### config.mk
export PLATFORM = asap7
export DESIGN_NAME = lsu
export DESIGN_NICKNAME = d
export VERILOG_FILES = /design/src/rtl/lsu_pkg.sv /design/src/rtl/lsu_extract.sv /design/src/rtl/lsu.sv
export SDC_FILE = /design/constraint.sdc
export NUM_CORES = 1
export LEC_CHECK = 0
export BUFFER_PORTS_ARGS = -buffer_cell BUFx4_ASAP7_75t_R
export CORE_AREA = 2.5 2.5 13.1 13.3
export CORNER = TC
export DETAILED_ROUTE_END_ITERATION = 6
export DIE_AREA = 0 0 15.6 15.8
export GPL_TIMING_DRIVEN = 0
export PLACE_DENSITY = 0.58
export SLEW_MARGIN = 10
export SYNTH_ARGS = -nofsm -noshare
export SYNTH_HDL_FRONTEND = slang
export SYNTH_SLANG_ARGS = --single-unit
### constraint.sdc
# times in ps, capacitances in fF
create_clock -name clk -period 395 [get_ports clk]
set_input_delay 79 -clock clk [delete_from_list [all_inputs] [get_ports clk]]
set_output_delay 79 -clock clk [all_outputs]
set_load 10 [all_outputs]
### src/rtl/lsu_pkg.sv
// Shared types for the load/store unit: address/data/enable widths, access
// size encoding, FSM states and small per-access helpers.
package data;

    localparam int ADDR_W = 32;
    localparam int DATA_W = 32;
    localparam int EN_W   = 4;

    typedef logic [ADDR_W-1:0] addr_t;
    typedef logic [DATA_W-1:0] data_t;
    typedef logic [EN_W-1:0]   en_t;

    typedef enum logic [1:0] {
        SIZE_B = 2'b00,
        SIZE_H = 2'b01,
        SIZE_W = 2'b10
    } size_t;

    typedef enum logic {
        IDLE = 1'b0,
        RESP = 1'b1
    } state_t;

    // Reserved encoding 2'b11 is treated as a word everywhere.
    function automatic en_t size_wen(input size_t size);
        case (size)
            SIZE_B:  size_wen = 4'b0001;
            SIZE_H:  size_wen = 4'b0011;
            default: size_wen = 4'b1111;
        endcase
    endfunction

    function automatic logic misaligned(input size_t size, input logic [1:0] lsb);
        case (size)
            SIZE_B:  misaligned = 1'b0;
            SIZE_H:  misaligned = lsb[0];
            default: misaligned = (lsb != 2'b00);
        endcase
    endfunction

endpackage

### src/rtl/lsu_extract.sv
// Combinational selection and sign/zero extension of RAM read data
// according to the access size of the pending load.
module lsu_extract
    import data::*;
(
    input  data_t rdata,
    input  size_t size,
    input  logic  is_unsigned,
    output data_t ext
);

    logic signed [7:0]  byte_s;
    logic signed [15:0] half_s;

    assign byte_s = rdata[7:0];
    assign half_s = rdata[15:0];

    always_comb begin
        ext = rdata;
        case (size)
            SIZE_B:  ext = is_unsigned ? {24'd0, rdata[7:0]}  : data_t'(32'(byte_s));
            SIZE_H:  ext = is_unsigned ? {16'd0, rdata[15:0]} : data_t'(32'(half_s));
            default: ext = rdata;
        endcase
    end

endmodule

### src/rtl/lsu.sv
// Load/store unit: one request in flight, one-cycle response latency, full
// throughput when the consumer is ready. Define LSU_MISALIGN_TRAP_EN to turn
// misaligned half/word accesses into error responses instead of RAM accesses.
module lsu
    import data::*;
(
    input  logic  clk,
    input  logic  rst,
    input  logic  req_valid,
    output logic  req_ready,
    input  logic  req_we,
    input  size_t req_size,
    input  logic  req_unsigned,
    input  addr_t req_addr,
    input  data_t req_wdata,
    output logic  rsp_valid,
    input  logic  rsp_ready,
    output data_t rsp_rdata,
    output logic  rsp_err,
    output en_t   ram_wen,
    output addr_t ram_addr,
    output data_t ram_wdata,
    input  data_t ram_rdata
);

    state_t state, state_nxt;
    logic   accept;
    logic   mis;

    addr_t  addr_p1;
    size_t  size_p1;
    logic   uns_p1;
    logic   we_p1;
    logic   err_p1;
    data_t  ext;

`ifdef LSU_MISALIGN_TRAP_EN
    assign mis     = misaligned(req_size, req_addr[1:0]);
    assign rsp_err = rsp_valid & err_p1;
`else
    assign mis     = 1'b0;
    assign rsp_err = 1'b0;
`endif

    // Gating with rst keeps any store from reaching the RAM while reset is held.
    assign req_ready = ~rst & ((state == IDLE) | rsp_ready);
    assign accept    = req_valid & req_ready;
    assign rsp_valid = (state == RESP);

    always_ff @(posedge clk or posedge rst) begin
        if (rst) state <= IDLE;
        else     state <= state_nxt;
    end

    always_comb begin
        state_nxt = state;
        case (state)
            IDLE: if (accept) state_nxt = RESP;
            RESP: if (rsp_ready) state_nxt = accept ? RESP : IDLE;
            default: state_nxt = IDLE;
        endcase
    end

    // ---- stage p1: request fields held for the response cycle ----
    always_ff @(posedge clk or posedge rst) begin
        if (rst) begin
            addr_p1 <= '0;
            size_p1 <= SIZE_B;
            uns_p1  <= 1'b0;
            we_p1   <= 1'b0;
            err_p1  <= 1'b0;
        end else if (accept) begin
            addr_p1 <= req_addr;
            size_p1 <= req_size;
            uns_p1  <= req_unsigned;
            we_p1   <= req_we;
            err_p1  <= mis;
        end
    end

    // Holding the address outside accepts keeps ram_rdata stable during stalls.
    assign ram_addr  = accept ? req_addr : addr_p1;
    assign ram_wen   = (accept & req_we & ~mis) ? size_wen(req_size) : '0;
    assign ram_wdata = req_wdata;

    lsu_extract u_extract (
        .rdata       (ram_rdata),
        .size        (size_p1),
        .is_unsigned (uns_p1),
        .ext         (ext)
    );

    assign rsp_rdata = (rsp_valid & ~we_p1 & ~err_p1) ? ext : '0;

endmodule

==> flow_metrics.tcl <==
set metrics [dict create \
    status "finished, final reports clean" \
    crit_arrival_ps 308 \
    fmax_ghz 2.582 \
    clock_latency_ps 53 \
    m2Wirelength_um 456 \
    grt_max_degree 47 \
    post_synth_inst_count 258 \
    wire_per_inst_um 2.460 \
    final_area_um2 55.21 \
    ant_nets 0 \
    startpoint_type "input port" \
    wl_m4_um 291 \
    htree_levels 2 \
    area_delta_synth_final_pct 68.76 \
    endpoint "ram_addr[27]" \
    synth_fa_ha_area_frac 0 \
    ff_latch_area_um2 14.03 \
    critPathTopFamily "buffers and inverters" \
    grt_pass1_vias 3206 \
    skew_ps 4.112 \
    hpwl_um 1162 \
    path_clk_slew_ps 34 \
    rows 39 \
    netlist_area_um2 32.72 \
    power_density_mw_per_mm2 8184 \
    cap_viol_max_count 0 \
    worstPathCellList "BUFx4, INVx2, BUFx5, AND4x1, AO21x2, BUFx4" \
    cts.path.max_buffers 2 \
    p_leak_uw 0.04897 \
    synth-xor-area-share 0 \
    final.period_utilization 0.9805 \
    rsz0062_at_grt "false" \
    total_power_uw 451.9 \
    setup.worst_path.start "rst" \
    finalSetupViolations 0 \
    async_reset_ff_frac 1.000 \
    worst-setup-path-type "input port to output port" \
    crit_fanout 46 \
    ys.flop_type "DFFASRHQNx1" \
    wl_m3_um 456 \
    routed.top_layer "M5" \
    cpPeakStageDelay_ps 49 \
    numCtsBuffers 5 \
    cts_tree "built" \
    yosysSeqAreaShare 0.4287 \
    port_buffers 173 \
    rr_worst_depth 5 \
    wl_um 1363 \
    tns_ps 0 \
    vias 3318 \
    core_area_um2 110.9 \
    drive_gt1_frac 0.5651 \
    drcViolationCount 0 \
    cts_root_buf "BUFx2" \
    drt_iter0_markers 107 \
    maxSlewHeadroom 0.6274 \
    crit_buf_inv 4 \
    rr_endpoint "addr_p1[22]" \
    synth_comb_area_leader "simple AND/OR/NAND/NOR gates" \
    syn_area_per_cell_um2 0.1268 \
    cpMostUsedCell "BUFx4" \
    tightest_slew_ps 119.2 \
    multiInputGateArea_um2 12.51 \
    min_path_type "input port to register" \
    nets 579 \
    diodes 0 \
    dieArea_um2 246.5 \
    overflow 0 \
    dpl_cell_area_um2 54.22 \
    grt_pass1_wl_um 1963 \
    synth-compound-area-share 0.1898 \
    worstSetupPathDepth 6 \
    crit_slowest_cell "BUFx5" \
    cts.sinks 37 \
    synth-simple-area-share 0.1925 \
    first_pass_iters 2 \
    yosys_register_bits 37 \
    vias_per_cell 5.989 \
    yosysWarningCount 1 \
    fillCellCount 630 \
    yosysMostFrequentCell "BUFx2" \
    placed_cells 545 \
    die_h_um 15.80 \
    hold_viol_final 0 \
    io_pins 207 \
    die_w_um 15.60 \
    yosysTopAreaCell "DFFASRHQNx1" \
    cp-end-kind "output port" \
    ff2ff_setup_slack_ps 184 \
    place.gp.congestion 0.5313 \
    final_cell_count_no_fill 554 \
    yosysUniqueCellTypes 23 \
    vdd_drop_max_v 0.002789 \
    ys_top_cells_by_area "DFFASRHQNx1 (43%), AND4x1 (10%), BUFx2 (9.8%)" \
    period_needed_ps 387.3 \
    timing.rr.start "rsp_valid" \
    required_ps 316 \
    start_util 0.2951 \
    maxSlewViolCount 0 \
    fin_worst_hold_slack_ps 60.97 \
    synth_common_cells "BUFx2 (44), DFFASRHQNx1 (37), INVx1 (36)" \
    synth_top_area_share 0.4287 \
    track_usage 0.06390 \
]
[stage by stage]
| stage | utilization | setup slack, ps |
|---|---|---|
| after CTS | 0.4969 | 0.4151 |
| after floorplan | - | 45.66 |
| after global routing | 0.4980 | 3.633 |
| after detailed placement | 0.4890 | -33.77 |
| after global placement | 0.4890 | -34.69 |
| final | 0.4980 | 7.690 |
[placed cells by master (no fill, tap or decap), types with 2 or more instances in the layout]
master       netlist  final
BUFx4              0    173
AND2x2            11     11
DFFASRHQNx1       37     37
OA21x2             5      5
BUFx2             44     48
AND3x1            10     10
AND4x1            32     32
AO21x1            32     32
INVx2              3      3
OR4x1              5      5
BUFx10             0      2
AO32x1            16     16
BUFx6f             6      6
INVx1             36     36
AO21x2             9      9
BUFx3              3      4
TIEHIx1            1     37
[repair_timing]
item / 4_1_cts / 5_1_grt
hold endpoints to repair: 0 / 0
setup buffers: 0 / 1
pin swaps: 0 / 0
endpoints found under the setup margin: 7 / 8
gates resized for setup: 1 / 3
hold buffers: 0 / 0
[routing by layer]
metal / vias to the layer above / GRT usage
M1: 1258 / -
M2: 1676 / 0.1212
M3: 280 / 0.09168
M4: 104 / 0.07105
M5: 0 / 0.04036
M6: 0 / 0
M7: - / 0
[layout make-up]
| class | instances | share of cell area |
|---|---|---|
| tie | 38 | 0.03010 |
| buffer | 53 | 0.07948 |
| inverter | 39 | 0.03169 |
| multi-input combinational | 127 | 0.2266 |
| clock buffer | 7 | 0.01400 |
| sequential | 37 | 0.2540 |
| tap | 78 | 0.04119 |
| clock inverter | 1 | 0.001584 |
| timing repair buffer | 174 | 0.3214 |
[power by group]
group / leakage, uW / total [uW] / internal (uW) / switching, uW
sequential: 0.00638 / 119 / 113 / 6.51
clock: 0.00106 / 73.6 / 35.2 / 38.4
combinational: 0.0415 / 259 / 97.0 / 162
[sequential cells by signal, summed over array words and instances (netlist names)]
name	flops
we_p1	1
rsp_valid	1
uns_p1	1
size_p1	2
addr_p1	32
[how the worst min path moves through the flow]
stage	startpoint	end	cells after the start	slack, ps
2_1_floorplan	uns_p1	uns_p1	2	76
3_3_place_gp	addr_p1[11]	addr_p1[11]	2	69
3_5_place_dp	addr_p1[11]	addr_p1[11]	2	69
4_1_cts	rsp_ready	rsp_valid	3	57
5_1_grt	req_addr[9]	addr_p1[9]	3	56
6_report	rsp_ready	rsp_valid	3	61
[cell families after synthesis]
logic type / count (synthesis)
AND/OR/NAND/NOR: 64
buffers and inverters: 92
flip-flops: 37
other: 2
AO/OA/AOI/OAI: 63
[worst reg2reg max path, stage by stage (launching register included)]
cell         delay, ps
DFFASRHQNx1         64
BUFx3               24
NOR2x2              17
OR3x2               47
BUFx6f              27
AO21x2              27
Note: power is estimated with default switching activity, not from simulation.
